## src/rtl/rf_write_arbiter_pkg.sv

```systemverilog
`default_nettype none
// ============================================================================
// Module : rf_arb_pkg
// Brief  : Shared constants and write-entry type for the register-file
//          write arbiter.
// Rev    : 1.0  initial release
// ============================================================================
package rf_arb_pkg;

    localparam int REGW         = 2;
    localparam int WR_DW        = 8;
    localparam int SRC_WB       = 0;
    localparam int SRC_DM       = 1;
    localparam int SRC_DE       = 2;
    localparam int STALL_MARGIN = 3;

    // Field is 'addr' because 'reg' is a reserved word.
    typedef struct packed {
        logic [REGW-1:0]  addr;
        logic [WR_DW-1:0] data;
    } wr_entry_t;

endpackage
`default_nettype wire

```

## src/rtl/rf_write_arbiter_if.sv

```systemverilog
`default_nettype none
// ============================================================================
// Module : rf_write_arbiter_if
// Brief  : Writer requests, decode read probe and Regfile write port bundle.
// Rev    : 1.0  initial release
// ============================================================================
interface rf_write_arbiter_if #(
    parameter int DW   = 8,
    parameter int NREG = 4
);
    logic                       wb_req;
    logic [rf_arb_pkg::REGW-1:0] wb_reg;
    logic [DW-1:0]              wb_data;
    logic                       dm_req;
    logic [rf_arb_pkg::REGW-1:0] dm_reg;
    logic [DW-1:0]              dm_data;
    logic                       de_req;
    logic [rf_arb_pkg::REGW-1:0] de_reg;
    logic [DW-1:0]              de_data;
    logic                       rd_valid;
    logic [rf_arb_pkg::REGW-1:0] rd_ra;
    logic [rf_arb_pkg::REGW-1:0] rd_rb;
    logic                       rf_we;
    logic [rf_arb_pkg::REGW-1:0] rf_waddr;
    logic [DW-1:0]              rf_wdata;
    logic [NREG-1:0]            pend;
    logic                       hazard;
    logic                       stall;
    logic                       ovf_err;

    modport master (
        output wb_req, wb_reg, wb_data, dm_req, dm_reg, dm_data,
               de_req, de_reg, de_data, rd_valid, rd_ra, rd_rb,
        input  rf_we, rf_waddr, rf_wdata, pend, hazard, stall, ovf_err
    );

    modport slave (
        input  wb_req, wb_reg, wb_data, dm_req, dm_reg, dm_data,
               de_req, de_reg, de_data, rd_valid, rd_ra, rd_rb,
        output rf_we, rf_waddr, rf_wdata, pend, hazard, stall, ovf_err
    );
endinterface
`default_nettype wire

```

## src/rtl/rf_write_arbiter_fifo.sv

```systemverilog
`default_nettype none
// ============================================================================
// Module : rf_wr_fifo
// Brief  : Circular buffer accepting 0..3 pushes and at most one pop per cycle.
// Rev    : 1.0  initial release
// ============================================================================
module rf_wr_fifo
    import rf_arb_pkg::*;
#(
    parameter  int DEPTH = 4,
    localparam int CW    = $clog2(DEPTH + 1)
) (
    input  wire logic      clk,
    input  wire logic      reset,
    input  wire logic [1:0] push_cnt,
    input  wr_entry_t      push_data [3],
    input  wire logic      pop,
    output wr_entry_t      head,
    output logic [CW-1:0]  count,
    output logic [CW-1:0]  free
);
    localparam int PW = $clog2(DEPTH);

    wr_entry_t       r_mem [DEPTH];
    logic [PW-1:0]   r_rd_ptr;
    logic [PW-1:0]   r_wr_ptr;
    logic [CW-1:0]   r_count;

    // Modulo wrap keeps the buffer correct for non power-of-two depths.
    function automatic logic [PW-1:0] ptr_add(input logic [PW-1:0] p, input logic [31:0] k);
        logic [31:0] s;
        s = 32'(p) + k;
        return PW'(s % DEPTH);
    endfunction

    always_ff @(posedge clk) begin
        if (reset) begin
            r_rd_ptr <= '0;
            r_wr_ptr <= '0;
            r_count  <= '0;
        end else begin
            r_wr_ptr <= ptr_add(r_wr_ptr, 32'(push_cnt));
            if (pop) begin
                r_rd_ptr <= ptr_add(r_rd_ptr, 32'd1);
            end
            r_count <= r_count + CW'(push_cnt) - CW'(pop);
        end
    end

    always_ff @(posedge clk) begin
        if (!reset) begin
            for (int i = 0; i < 3; i++) begin
                if (2'(i) < push_cnt) begin
                    r_mem[ptr_add(r_wr_ptr, 32'(i))] <= push_data[i];
                end
            end
        end
    end

    assign head  = r_mem[r_rd_ptr];
    assign count = r_count;
    assign free  = CW'(DEPTH) - r_count;

endmodule
`default_nettype wire

```

## src/rtl/rf_write_arbiter.sv

```systemverilog
`default_nettype none
// ============================================================================
// Module : rf_write_arbiter
// Brief  : Serialises WB/DM/DE register writes onto the single Regfile port,
//          tracks pending writes per register for decode hazard detection.
// Rev    : 1.0  initial release
// ============================================================================
module rf_write_arbiter
    import rf_arb_pkg::*;
#(
    parameter int DEPTH = 4,
    parameter int DW    = WR_DW,
    parameter int NREG  = 4
) (
    input  wire logic         clk,
    input  wire logic         reset,
    rf_write_arbiter_if.slave bus
);
    localparam int CW   = $clog2(DEPTH + 1);
    localparam int CNTW = $clog2(DEPTH + 2);

    wr_entry_t         w_req_ent [3];
    logic [2:0]        w_req_v;
    wr_entry_t         w_ord [3];
    logic [1:0]        w_n_new;
    wr_entry_t         w_push [3];
    logic [1:0]        w_npush;
    logic [1:0]        w_accept;
    logic [CW:0]       w_space;
    logic              w_ovf;
    logic              w_pop;
    logic              w_sel_v;
    logic              w_bypass;
    wr_entry_t         w_sel;
    wr_entry_t         w_head;
    logic [CW-1:0]     w_count;
    logic [CW-1:0]     w_free;
    logic [CW-1:0]     w_count_nxt;
    logic [CNTW-1:0]   w_inc [NREG];
    logic [NREG-1:0]   w_dec;
    logic [NREG-1:0]   w_pend;

    logic              r_we;
    logic [REGW-1:0]   r_waddr;
    logic [DW-1:0]     r_wdata;
    logic              r_stall;
    logic              r_ovf;
    logic [CNTW-1:0]   r_cnt [NREG];

    // Compact the new requests into age order: WB oldest, DE youngest.
    always_comb begin
        w_req_v                 = '0;
        w_req_v[SRC_WB]         = bus.wb_req;
        w_req_v[SRC_DM]         = bus.dm_req;
        w_req_v[SRC_DE]         = bus.de_req;
        w_req_ent[SRC_WB]       = '{addr: bus.wb_reg, data: bus.wb_data};
        w_req_ent[SRC_DM]       = '{addr: bus.dm_reg, data: bus.dm_data};
        w_req_ent[SRC_DE]       = '{addr: bus.de_reg, data: bus.de_data};
        w_n_new                 = '0;
        for (int i = 0; i < 3; i++) begin
            w_ord[i] = '0;
        end
        for (int s = 0; s < 3; s++) begin
            if (w_req_v[s]) begin
                w_ord[w_n_new] = w_req_ent[s];
                w_n_new        = w_n_new + 2'd1;
            end
        end
    end

    always_comb begin
        w_pop    = (w_count != '0);
        w_sel_v  = 1'b0;
        w_bypass = 1'b0;
        w_sel    = '0;
        w_npush  = '0;
        for (int i = 0; i < 3; i++) begin
            w_push[i] = '0;
        end
        if (w_pop) begin
            w_sel_v = 1'b1;
            w_sel   = w_head;
            for (int i = 0; i < 3; i++) begin
                w_push[i] = w_ord[i];
            end
            w_npush = w_n_new;
        end else if (w_n_new != '0) begin
            w_sel_v   = 1'b1;
            w_bypass  = 1'b1;
            w_sel     = w_ord[0];
            w_push[0] = w_ord[1];
            w_push[1] = w_ord[2];
            w_npush   = w_n_new - 2'd1;
        end

        // Truncating the ordered push list drops the youngest requests first.
        w_space = {1'b0, w_free} + (CW+1)'(w_pop);
        w_ovf   = ((CW+1)'(w_npush) > w_space);
        if (w_ovf) begin
            w_accept = w_space[1:0];
        end else begin
            w_accept = w_npush;
        end
        w_count_nxt = w_count - CW'(w_pop) + CW'(w_accept);
    end

    always_comb begin
        for (int r = 0; r < NREG; r++) begin
            w_inc[r] = '0;
            w_dec[r] = r_we && (r_waddr == REGW'(r));
        end
        if (w_bypass) begin
            w_inc[w_sel.addr] = w_inc[w_sel.addr] + CNTW'(1);
        end
        for (int i = 0; i < 3; i++) begin
            if (2'(i) < w_accept) begin
                w_inc[w_push[i].addr] = w_inc[w_push[i].addr] + CNTW'(1);
            end
        end
    end

    rf_wr_fifo #(.DEPTH(DEPTH)) u_fifo (
        .clk       (clk),
        .reset     (reset),
        .push_cnt  (w_accept),
        .push_data (w_push),
        .pop       (w_pop),
        .head      (w_head),
        .count     (w_count),
        .free      (w_free)
    );

    always_ff @(posedge clk) begin
        if (reset) begin
            r_we    <= 1'b0;
            r_waddr <= '0;
            r_wdata <= '0;
            r_stall <= 1'b0;
            r_ovf   <= 1'b0;
            for (int r = 0; r < NREG; r++) begin
                r_cnt[r] <= '0;
            end
        end else begin
            r_we <= w_sel_v;
            if (w_sel_v) begin
                r_waddr <= w_sel.addr;
                r_wdata <= w_sel.data;
            end
            r_stall <= ((CW'(DEPTH) - w_count_nxt) < CW'(STALL_MARGIN));
            if (w_ovf) begin
                r_ovf <= 1'b1;
            end
            for (int r = 0; r < NREG; r++) begin
                r_cnt[r] <= r_cnt[r] + w_inc[r] - CNTW'(w_dec[r]);
            end
        end
    end

    // A register stays pending through its rf_we cycle; Regfile commits at that edge.
    always_comb begin
        w_pend = '0;
        for (int r = 0; r < NREG; r++) begin
            w_pend[r] = (r_cnt[r] != '0);
        end
    end

    assign bus.rf_we    = r_we;
    assign bus.rf_waddr = r_waddr;
    assign bus.rf_wdata = r_wdata;
    assign bus.pend     = w_pend;
    assign bus.hazard   = bus.rd_valid & (w_pend[bus.rd_ra] | w_pend[bus.rd_rb]);
    assign bus.stall    = r_stall;
    assign bus.ovf_err  = r_ovf;

endmodule
`default_nettype wire

```

## src/flat_wrapper.sv

```systemverilog
// flat-port wrapper written by rule: the top's interface ports become plain ports
module rf_write_arbiter_flat import rf_arb_pkg::*;
#(
    parameter int DEPTH = 4,
    parameter int DW    = WR_DW,
    parameter int NREG  = 4
)
  (clk, reset, bus_wb_req, bus_wb_reg, bus_wb_data, bus_dm_req, bus_dm_reg, bus_dm_data, bus_de_req, bus_de_reg, bus_de_data, bus_rd_valid, bus_rd_ra, bus_rd_rb, bus_rf_we, bus_rf_waddr, bus_rf_wdata, bus_pend, bus_hazard, bus_stall, bus_ovf_err);
  rf_write_arbiter_if #(.DW(DW), .NREG(NREG)) bus_i ();
  input  wire logic clk;
  input  wire logic reset;
  input wire logic [$bits(bus_i.wb_req)-1:0] bus_wb_req;
  input wire logic [$bits(bus_i.wb_reg)-1:0] bus_wb_reg;
  input wire logic [$bits(bus_i.wb_data)-1:0] bus_wb_data;
  input wire logic [$bits(bus_i.dm_req)-1:0] bus_dm_req;
  input wire logic [$bits(bus_i.dm_reg)-1:0] bus_dm_reg;
  input wire logic [$bits(bus_i.dm_data)-1:0] bus_dm_data;
  input wire logic [$bits(bus_i.de_req)-1:0] bus_de_req;
  input wire logic [$bits(bus_i.de_reg)-1:0] bus_de_reg;
  input wire logic [$bits(bus_i.de_data)-1:0] bus_de_data;
  input wire logic [$bits(bus_i.rd_valid)-1:0] bus_rd_valid;
  input wire logic [$bits(bus_i.rd_ra)-1:0] bus_rd_ra;
  input wire logic [$bits(bus_i.rd_rb)-1:0] bus_rd_rb;
  output wire logic [$bits(bus_i.rf_we)-1:0] bus_rf_we;
  output wire logic [$bits(bus_i.rf_waddr)-1:0] bus_rf_waddr;
  output wire logic [$bits(bus_i.rf_wdata)-1:0] bus_rf_wdata;
  output wire logic [$bits(bus_i.pend)-1:0] bus_pend;
  output wire logic [$bits(bus_i.hazard)-1:0] bus_hazard;
  output wire logic [$bits(bus_i.stall)-1:0] bus_stall;
  output wire logic [$bits(bus_i.ovf_err)-1:0] bus_ovf_err;
  assign bus_i.wb_req = bus_wb_req;
  assign bus_i.wb_reg = bus_wb_reg;
  assign bus_i.wb_data = bus_wb_data;
  assign bus_i.dm_req = bus_dm_req;
  assign bus_i.dm_reg = bus_dm_reg;
  assign bus_i.dm_data = bus_dm_data;
  assign bus_i.de_req = bus_de_req;
  assign bus_i.de_reg = bus_de_reg;
  assign bus_i.de_data = bus_de_data;
  assign bus_i.rd_valid = bus_rd_valid;
  assign bus_i.rd_ra = bus_rd_ra;
  assign bus_i.rd_rb = bus_rd_rb;
  assign bus_rf_we = bus_i.rf_we;
  assign bus_rf_waddr = bus_i.rf_waddr;
  assign bus_rf_wdata = bus_i.rf_wdata;
  assign bus_pend = bus_i.pend;
  assign bus_hazard = bus_i.hazard;
  assign bus_stall = bus_i.stall;
  assign bus_ovf_err = bus_i.ovf_err;
  rf_write_arbiter #(.DEPTH(DEPTH), .DW(DW), .NREG(NREG)) u_core (.clk(clk), .reset(reset), .bus(bus_i));
endmodule
```

## config.mk

```make
export PLATFORM = ihp-sg13g2
export DESIGN_NAME = rf_write_arbiter_flat
export DESIGN_NICKNAME = d
export VERILOG_FILES = /design/src/rtl/rf_write_arbiter_pkg.sv /design/src/rtl/rf_write_arbiter_if.sv /design/src/rtl/rf_write_arbiter_fifo.sv /design/src/rtl/rf_write_arbiter.sv /design/src/flat_wrapper.sv
export SDC_FILE = /design/constraint.sdc
export NUM_CORES = 1
export LEC_CHECK = 0
export ABC_AREA = 1
export BUFFER_PORTS_ARGS = -buffer_cell sg13g2_buf_2
export CAP_MARGIN = 20
export CORE_MARGIN = 35
export CORE_UTILIZATION = 55
export CTS_CLUSTER_DIAMETER = 200
export CTS_CLUSTER_SIZE = 6
export DETAILED_ROUTE_END_ITERATION = 7
export PLACE_DENSITY = 0.78
export SLEW_MARGIN = 30
export SYNTH_ARGS = -nofsm -noshare
export SYNTH_HDL_FRONTEND = slang
export SYNTH_SLANG_ARGS = --single-unit
```

## constraint.sdc

```tcl
create_clock -name clk -period 2.6 [get_ports clk]
set_clock_uncertainty 0.1 [all_clocks]
set_input_delay 0 -clock clk [delete_from_list [all_inputs] [get_ports clk]]
set_output_delay 0 -clock clk [all_outputs]
set_load 0.05 [all_outputs]
```

==> results of run 1 <==
routing by layer:
metal   share of wire, %  routed length (um)  track usage [%]
Metal4               7.1                2030            0.446
Metal5             0.032                   9                0
Metal2                50               14100             20.0
Metal3                43               12200             13.1
power by group through the flow:
| stage | sequential (W) | combinational, W | clock (W) |
|---|---|---|---|
| floorplan | 0.00251 | 0.00235 | 0 |
| global placement | 0.00241 | 0.00323 | 0 |
| detailed placement | 0.00242 | 0.00328 | 0 |
| CTS | 0.00241 | 0.00358 | 0.00134 |
| global route | 0.00244 | 0.00436 | 0.00138 |
| finish | 0.00241 | 0.00399 | 0.00132 |
state kept, by name (all words and copies together), names as in the netlist, named ones only:
signal and count:
u_core.bus.ovf_err 1, u_core.bus.rf_waddr 2, u_core.bus.rf_wdata 8, u_core.bus.rf_we 1
u_core.bus.stall 1, u_core.r_cnt 12, u_core.u_fifo.count 3, u_core.u_fifo.r_mem 40
u_core.u_fifo.r_rd_ptr 2, u_core.u_fifo.r_wr_ptr 2
worst max-delay path, delay by kind of cell, from the launching register on:
family	cells	cell delay [ns]
AO/OA/AOI/OAI	4	0.38
flip-flops	1	0.19
buffers and inverters	7	0.56
AND/OR/NAND/NOR	21	1.44
repair_timing:
| item | 4_1_cts | 5_1_grt |
|---|---|---|
| hold buffers | 16 | 0 |
| hold endpoints to repair | 24 | 0 |
| setup endpoints to repair | 20 | 53 |
| resized for setup | 19 | 66 |
| pin swaps | 15 | 42 |
| setup buffers | 72 | 31 |
layout by cell type (no fill, tap or decap), types with 3 or more instances in the layout:
cell,n
nand2_1,189
xor2_1,5
a22oi_1,31
inv_2,14
a21oi_1,37
a221oi_1,11
buf_1,159
nand2b_1,23
o21ai_1,98
dfrbpq_1,72
inv_1,102
buf_2,76
nand3b_1,3
nor2b_2,10
nand2_2,52
nor2_2,24
dlygate4sd3_1,16
a21o_1,5
buf_16,16
xnor2_1,13
nor2_1,75
tiehi,74
nand3_1,73
and2_1,7
nor2b_1,9
a21oi_2,11
nand4_1,3
nor3_1,17
nor3_2,3
logic make-up after synthesis:
kind of cell / Yosys count / synth area share (%)
and+or+nand+nor: 490 / 37.0
AOI/OAI and AO/OA: 193 / 17.6
buffers and inverters: 156 / 9.25
DFF: 74 / 33.5
xor gates and xnor gates: 18 / 2.41
muxes: 1 / 0.168
other: 1 / 0.0671
stage by stage:
step	hold slack [ns]	utilization (%)
floorplan	0.0687	-
global placement	0.153	63.9
detailed placement	0.154	63.9
CTS	0.0121	72.4
global route	0.0416	74.1
finish	0.0351	74.1
area by class of cell:
| type | count | area (um^2) |
|---|---|---|
| Clock inverter | 6 | 32.7 |
| Tie cell | 74 | 537 |
| Clock buffer | 17 | 749 |
| Multi-Input combinational cell | 702 | 6410 |
| Sequential cell | 74 | 3630 |
| Inverter | 112 | 646 |
| Fill cell | 966 | 4940 |
| Timing Repair Buffer | 252 | 2130 |
worst min-delay path by stage:
stage / from / to
3_5_place_dp: reset / u_core.bus.rf_wdata[4]$_SDFFE_PP0P_
2_1_floorplan: bus_rd_valid / bus_hazard
4_1_cts: bus_wb_data[1] / u_core.bus.rf_wdata[1]$_SDFFE_PP0P_
6_report: bus_wb_data[2] / u_core.bus.rf_wdata[2]$_SDFFE_PP0P_
3_3_place_gp: reset / u_core.bus.rf_wdata[1]$_SDFFE_PP0P_
5_1_grt: bus_wb_data[1] / u_core.bus.rf_wdata[1]$_SDFFE_PP0P_
==> flow_summary.yaml, run 1 <==
outcome:
  status: "finished, violations left"
  violations: "max-fanout violations, negative setup slack"
critical_path:
  worst_r2r_endpoint: "u_core.r_cnt[1][2]$_SDFF_PP0_"
  cp-startpoint: "u_core.u_fifo.count[0]$_SDFF_PP0_"
  crit_path_start_kind: "flip-flop"
  reg2reg_depth: 32
  worstPathArrival_ns: 2.89
  slowest_stage: "dfrbpq_2"
  crit_path_max_fanout: 7
  r2r_slack_ns: -0.21
  slowest_delay_ns: 0.19
  crit_type: "flip-flop to flip-flop"
  cp-end-kind: "flip-flop"
  regToRegStartpoint: "u_core.u_fifo.count[0]$_SDFF_PP0_"
  cp-endpoint: "u_core.r_cnt[1][2]$_SDFF_PP0_"
  cp_common_cell: "nand2_2"
  crit_required_ns: 2.68
grt:
  grt_pass1_vias: 6756
  grt_pass1_wl_um: 43000
  grt_max_degree: 17
  antenna_found_initial: 0
  grt_usage_pct: 8.20
  grt-ovfl-total: 0
yosys:
  synth_cell_type_count: 31
  synthFlopType: "dfrbpq_1"
  synth_top_area_share_pct: 33.5
  synth_area_mm2: 0.0108
  synth_area_leaders: "dfrbpq_1 (33%), nand2_1 (14%), o21ai_1 (8.2%)"
  avgSynthCellArea_um2: 11.6
  synth-seq-cells: 74
  synth.most_common_cell: "nand2_1"
  synth_top_cell_by_area: "dfrbpq_1"
  yosysSeqAreaShare_pct: 33.5
  netlist_instances: 933
  synth_common_cells: "nand2_1 (214), inv_1 (106), o21ai_1 (98)"
  yosys_warnings: 1
drt:
  ant_nets: 0
  drt_iter0_markers: 571
  drcViolationCount: 0
  via_per_inst: 5.81
  drt_first_pass_iters: 4
  vias: 7186
  wirelength_um: 28300
  avgRoutedWirePerCell_um: 22.9
placed_design:
  placed_area_mm2: 0.0122
  place_hpwl_um: 20300
  io_buffers: 57
  gp_congestion: 0.534
  place_ws_ns: -0.155
  dp.cells: 1113
die:
  core_area_mm2: 0.0191
  start_util_pct: 56.7
  taps: 0
  die_area_mm2: 0.0442
  rows: 36
  io_pins: 58
  die_h_um: 210
  die_x_um: 210
cts:
  clk_latency_ns: 0.29
  clk_path_buf_depth: 2
  cts_buffers: 17
  htree_levels: 4
  clock-sinks: 74
  clockRootBuffer: "buf_8"
  path_clk_slew_ns: 0.03
  cts_tree: "done"
power_and_ir_drop:
  pwr-share-clk_pct: 17.1
  switching_share_pct: 39.7
  internal-power_w: 0.00466
  p_comb_share_pct: 51.7
  power.total_w: 0.00773
  max-vdd-ir-drop_mv: 13.7
  leakage_nw: 386
  power.share.sequential_pct: 31.2
  p_per_area_mw_per_mm2: 547
  switchingPower_w: 0.00307
finish:
  insertedDiodeCount: 0
  area.growth.synth_to_final_pct: 30.6
  layout.cells.non_filler: 1237
  final_nets: 1273
  final_area_mm2: 0.0141
  drive_above_1_share_pct: 17.3
sta:
  tightest_slew_ns: 0.265
  rsz0062_at_grt: "true"
  fin_tns_setup_ns: -1.30
  drv_slew: 0
  final-setup-viol-count: 11
  period_needed_ns: 2.81
  slew_headroom_pct: 89.4
  max_freq_ghz: 0.356
  drv_fanout: 1
  finalHoldViolCount: 0
  setup_ws_ns: -0.207
  period_share_pct: 108
hold_path:
  hold_class: "input port to flip-flop"
  hold_depth: 5
run:
  drv_cap: 0
Power figures use the tool's default switching activity.
==> inputs of run 2 (changes only) <==
--- a/config.mk
+++ b/config.mk
@@ -6,7 +6,7 @@
 export NUM_CORES = 1
 export LEC_CHECK = 0
 export ABC_AREA = 1
-export BUFFER_PORTS_ARGS = -buffer_cell sg13g2_buf_2
+export BUFFER_PORTS_ARGS = -buffer_cell sg13g2_buf_4
 export CAP_MARGIN = 20
 export CORE_MARGIN = 35
 export CORE_UTILIZATION = 55
==> run 2 against run 1 <==
The run still ends with max-fanout violations, negative setup slack unresolved. Maximum frequency increased by 2.3%. Hold slack got worse by 0.0046 ns. Power increased by 1.0%. Sequential power about the same. Sequential cell count is the same. Critical endpoint is now u_core.r_cnt[0][1]$_SDFF_PP0_. Highest routed layer unchanged.
==> flow_summary.yaml, run 2 (synthesis gave the netlist of run 1 again) <==
sta:
  finalHoldViolCount: 0
  drv_fanout: 1
  setup_ws_ns: -0.143
  final-setup-viol-count: 8
  max_freq_ghz: 0.365
  slew_headroom_pct: 88.6
  fin_tns_setup_ns: -0.866
  period_needed_ns: 2.74
  rsz0062_at_grt: "true"
  period_share_pct: 106
  hold_ws_ns: 0.0306
  tightest_slew_ns: 0.287
  drv_slew: 0
grt:
  grt-ovfl-total: 0
  grt_usage_pct: 8.17
  grt_pass1_vias: 6569
  grt_pass1_wl_um: 42500
  antenna_found_initial: 0
  grt_max_degree: 17
finish:
  final_nets: 1271
  layout_common_cells: "nand2_1 (195), buf_1 (150), inv_1 (105)"
  top_register: "u_core.u_fifo.r_mem"
  largest_register_ffs: 40
  final_area_mm2: 0.0146
  insertedDiodeCount: 0
  area.growth.synth_to_final_pct: 34.5
  drive_above_1_share_pct: 17.0
  final_common_cell: "nand2_1"
run:
  drv_cap: 0
critical_path:
  crit_path_start_kind: "flip-flop"
  crit_required_ns: 2.67
  slowest_stage: "dfrbpq_2"
  cp_common_cell: "nand2_2"
  reg2reg_depth: 30
  slowest_delay_ns: 0.19
  worstPathArrival_ns: 2.81
  crit_type: "flip-flop to flip-flop"
  cp-end-kind: "flip-flop"
  r2r_slack_ns: -0.14
  regToRegStartpoint: "u_core.u_fifo.count[0]$_SDFF_PP0_"
  crit_path_max_fanout: 6
  worst_r2r_endpoint: "u_core.r_cnt[0][1]$_SDFF_PP0_"
power_and_ir_drop:
  p_per_area_mw_per_mm2: 536
  leakage_nw: 380
  max-vdd-ir-drop_mv: 10.0
drt:
  ant_nets: 0
  drt_iter0_markers: 542
  vias: 7211
  wirelength_um: 28900
  drt_first_pass_iters: 5
  avgRoutedWirePerCell_um: 23.4
  drcViolationCount: 0
  via_per_inst: 5.84
die:
  die_x_um: 210
  io_pins: 58
  taps: 0
  start_util_pct: 56.7
  core_area_mm2: 0.0191
  die_area_mm2: 0.0442
  die_h_um: 210
  rows: 36
cts:
  path_clk_slew_ns: 0.03
  clk_latency_ns: 0.29
  cts_buffers: 17
  clock-sinks: 74
  htree_levels: 4
  clk_path_buf_depth: 2
  clockRootBuffer: "buf_8"
  cts_tree: "done"
outcome:
  violations: "max-fanout violations, negative setup slack"
  status: "finished, violations left"
hold_path:
  hold_depth: 5
  hold_class: "input port to flip-flop"
  min_from: "bus_dm_data[1]"
  hold_path_end: "u_core.bus.rf_wdata[1]$_SDFFE_PP0P_"
placed_design:
  gp_congestion: 0.525
  place_hpwl_um: 20900
  io_buffers: 57
  placed_area_mm2: 0.0126
## run 2: worst max-delay path: cells and delay by family, from the launching register on
family / cells / cell delay [ns]
flops: 1 / 0.19
simple gates: 23 / 1.92
buf+inv: 6 / 0.31
xor+xnor: 1 / 0.09
## run 2: repair_timing
action                                 in CTS  in global routing
gates resized for setup                    16                 77
setup buffers                              35                 32
setup endpoints to repair                   9                 53
pin swaps                                  16                 20
hold buffers                               19                  0
endpoints found under the hold margin      34                  0
## run 2: power breakdown
| part | total, W | switching, W | internal (W) |
|---|---|---|---|
| Clock | 0.00134 | 0.000409 | 0.000927 |
| Combinational | 0.00405 | 0.00246 | 0.00159 |
| Sequential | 0.00242 | 0.000189 | 0.00223 |
| Total | 0.00780 | 0.00305 | 0.00475 |
## run 2: area by class of cell
| class | instances | area, um^2 |
|---|---|---|
| clock buffers | 17 | 749 |
| repair buffers | 250 | 2580 |
| fillers | 893 | 4520 |
| inverters | 112 | 644 |
| clock inverters | 6 | 32.7 |
| tie cells | 74 | 537 |
| multi-input cells | 702 | 6380 |
| flip-flops and latches | 74 | 3630 |
## run 2: worst max path at each step
stage	to	slack [ns]	start
global route	u_core.r_cnt[0][1]$_SDFF_PP0_	-0.37	u_core.u_fifo.count[0]$_SDFF_PP0_
CTS	u_core.r_cnt[3][1]$_SDFF_PP0_	-0.02	u_core.u_fifo.count[1]$_SDFF_PP0_
detailed placement	u_core.r_cnt[3][2]$_SDFF_PP0_	-0.15	u_core.u_fifo.count[0]$_SDFF_PP0_
finish	u_core.r_cnt[0][1]$_SDFF_PP0_	-0.14	u_core.u_fifo.count[0]$_SDFF_PP0_
global placement	u_core.r_cnt[3][1]$_SDFF_PP0_	-0.07	u_core.u_fifo.count[0]$_SDFF_PP0_
floorplan	u_core.r_cnt[1][1]$_SDFF_PP0_	0.10	u_core.u_fifo.count[1]$_SDFF_PP0_
## run 2: routing by layer
layer | wire [um] | share of wire, % | track usage (%)
Metal3 | 12400 | 43 | 13.0
Metal2 | 14500 | 50 | 20.3
Metal5 | 7 | 0.024 | 0
Metal4 | 1940 | 6.7 | 0.0970
## run 2: metrics by stage
step / std cells / utilization [%] / total power, W / worst slack [ns]
floorplan: 1006 / - / 0.00486 / 0.102
global placement: 1132 / 66.3 / 0.00579 / -0.0687
detailed placement: 1132 / 66.3 / 0.00587 / -0.148
CTS: 1209 / 73.6 / 0.00742 / -0.0220
global route: 1235 / 76.3 / 0.00828 / -0.369
finish: 1235 / 76.3 / 0.00780 / -0.143
==> inputs of run 3 (changes only) <==
--- a/config.mk
+++ b/config.mk
@@ -9,11 +9,10 @@
 export BUFFER_PORTS_ARGS = -buffer_cell sg13g2_buf_4
 export CAP_MARGIN = 20
 export CORE_MARGIN = 35
-export CORE_UTILIZATION = 55
+export CORE_UTILIZATION = 25
 export CTS_CLUSTER_DIAMETER = 200
 export CTS_CLUSTER_SIZE = 6
 export DETAILED_ROUTE_END_ITERATION = 7
-export PLACE_DENSITY = 0.78
 export SLEW_MARGIN = 30
 export SYNTH_ARGS = -nofsm -noshare
 export SYNTH_HDL_FRONTEND = slang
==> run 3 against run 2 <==
The flow still finishes with violations (max-fanout violations, negative setup slack). Maximum frequency down 1.4%. Die area grew 75%. Global-route usage fell by 3.0 points. Sequential share of layout area shrank 0.65 points. Critical endpoint is now u_core.r_cnt[3][2]$_SDFF_PP0_. Highest routed layer is now Metal4.
==> flow_summary.yaml, run 3 (synthesis gave the netlist of run 1 again) <==
sta:
  rsz0062_at_grt: "true"
  slew_headroom_pct: 86.2
  drv_fanout: 1
  finalHoldViolCount: 0
  period_share_pct: 107
  tightest_slew_ns: 0.346
  max_freq_ghz: 0.360
  setup_ws_ns: -0.181
  drv_slew: 0
  final-setup-viol-count: 8
  fin_tns_setup_ns: -1.25
  period_needed_ns: 2.78
placed_design:
  io_buffers: 57
  place_hpwl_um: 22600
  place_ws_ns: -0.151
  gp_congestion: 0.466
critical_path:
  crit_path_start_kind: "flip-flop"
  slowest_delay_ns: 0.19
  crit_type: "flip-flop to flip-flop"
  slowest_stage: "dfrbpq_2"
  cp-end-kind: "flip-flop"
  cp_common_cell: "nand2_2"
  crit_required_ns: 2.69
  critical-path-top-delay-family: "simple AND/OR/NAND/NOR gates"
  crit_path_max_fanout: 8
  worst-path-buf-inv: 8
  worstPathArrival_ns: 2.87
die:
  die_area_mm2: 0.0773
  core_area_mm2: 0.0424
  taps: 0
  die_h_um: 278
  rows: 54
  start_util_pct: 25.5
  io_pins: 58
  die_x_um: 278
cts:
  clockRootBuffer: "buf_8"
  cts_buffers: 17
  clock-sinks: 74
  cts_tree: "done"
  clk_latency_ns: 0.30
  clk_path_buf_depth: 2
  path_clk_slew_ns: 0.03
  htree_levels: 4
grt:
  grt_pass1_wl_um: 46000
  grt_max_degree: 17
  antenna_found_initial: 0
  grt_usage_pct: 5.12
  grt_pass1_vias: 7003
  gr-usage-metal4_pct: 0.0773
  grt-ovfl-total: 0
  use_metal3_pct: 7.16
  top_usage_layer: "Metal2"
  metal2_usage_pct: 14.0
finish:
  largest_register_ffs: 40
  final_nets: 1329
  post-route-util_pct: 35.2
  drive_above_1_share_pct: 15.9
  insertedDiodeCount: 0
  layout_common_cells: "buf_1 (204), nand2_1 (198), inv_1 (108)"
  area.growth.synth_to_final_pct: 38.0
  top_register: "u_core.u_fifo.r_mem"
  fillers: 2857
  final_common_cell: "buf_1"
drt:
  drt_iter0_markers: 362
  drcViolationCount: 0
  wirelength_metal2_um: 17000
  vias: 7206
  drt_first_pass_iters: 5
  wirelength_um: 29800
  via_per_inst: 5.57
  ant_nets: 0
  metal3WireLength_um: 11400
  wl_metal4_um: 1460
  avgRoutedWirePerCell_um: 23.0
power_and_ir_drop:
  leakage_nw: 1790
  p_per_area_mw_per_mm2: 541
  power.total_w: 0.00809
  max-vdd-ir-drop_mv: 35.0
hold_path:
  hold_class: "input port to flip-flop"
outcome:
  status: "finished, violations left"
  violations: "max-fanout violations, negative setup slack"
run:
  drv_cap: 0
## run 3: changes by cell type in the layout (fill, tap and decap cells not counted), sizes merged
cell / previous run / this run
dlygate4sd3: 19 / 20
buf: 248 / 305
## run 3: power by group
| group | switching [W] | internal (W) |
|---|---|---|
| Clock | 0.000415 | 0.000927 |
| Sequential | 0.000187 | 0.00223 |
| Combinational | 0.00254 | 0.00178 |
| Total | 0.00314 | 0.00494 |
## run 3: worst min-delay path, stage by stage
cell and delay, ns:
buf_4 0.07, a221oi_1 0.14, o21ai_1 0.11, and2_1 0.08
## run 3: area by class of cell
| type | instances | area, um^2 | share of cell area [%] |
|---|---|---|---|
| Clock buffer | 17 | 749 | 5.02 |
| Clock inverter | 6 | 32.7 | 0.219 |
| Inverter | 112 | 646 | 4.32 |
| Multi-Input combinational cell | 702 | 6380 | 42.7 |
| Sequential cell | 74 | 3630 | 24.3 |
| Tie cell | 74 | 537 | 3.60 |
| Timing Repair Buffer | 308 | 2960 | 19.8 |
## run 3: per-stage QoR
| stage | instance area [um^2] | hold slack (ns) | instances |
|---|---|---|---|
| floorplan | 11400 | 0.0687 | 1006 |
| global placement | 12900 | 0.129 | 1162 |
| detailed placement | 12900 | 0.132 | 1162 |
| CTS | 14800 | 0.0439 | 1302 |
| global route | 14900 | 0.0555 | 1293 |
| finish | 14900 | 0.0607 | 1293 |
## run 3: per-layer routing
| layer | share of wire [%] | up-vias |
|---|---|---|
| Metal2 | 57 | 3231 |
| Metal3 | 38 | 251 |
| Metal5 | 0 | - |
| Metal4 | 4.9 | 0 |
| Metal1 | - | 3724 |
## run 3: worst paths after layout
check | cells after the start | end | from | slack [ns]
setup reg to reg | 34 | u_core.r_cnt[3][2]$_SDFF_PP0_ | u_core.u_fifo.count[1]$_SDFF_PP0_ | -0.18
setup / recovery | 34 | u_core.r_cnt[3][2]$_SDFF_PP0_ | u_core.u_fifo.count[1]$_SDFF_PP0_ | -0.18
hold reg to reg | 2 | u_core.bus.ovf_err$_SDFFE_PP0N_ | u_core.bus.ovf_err$_SDFFE_PP0N_ | 0.20
hold / removal | 4 | u_core.bus.rf_wdata[6]$_SDFFE_PP0P_ | bus_dm_data[6] | 0.06
## run 3: repair_timing
action / 4_1_cts / 5_1_grt
hold buffers: 20 / 0
hold endpoints to repair: 30 / 0
gates cloned: 0 / 0
resized for setup: 26 / 51
pin swaps: 23 / 28
setup buffers: 97 / 20
endpoints found under the setup margin: 10 / 52
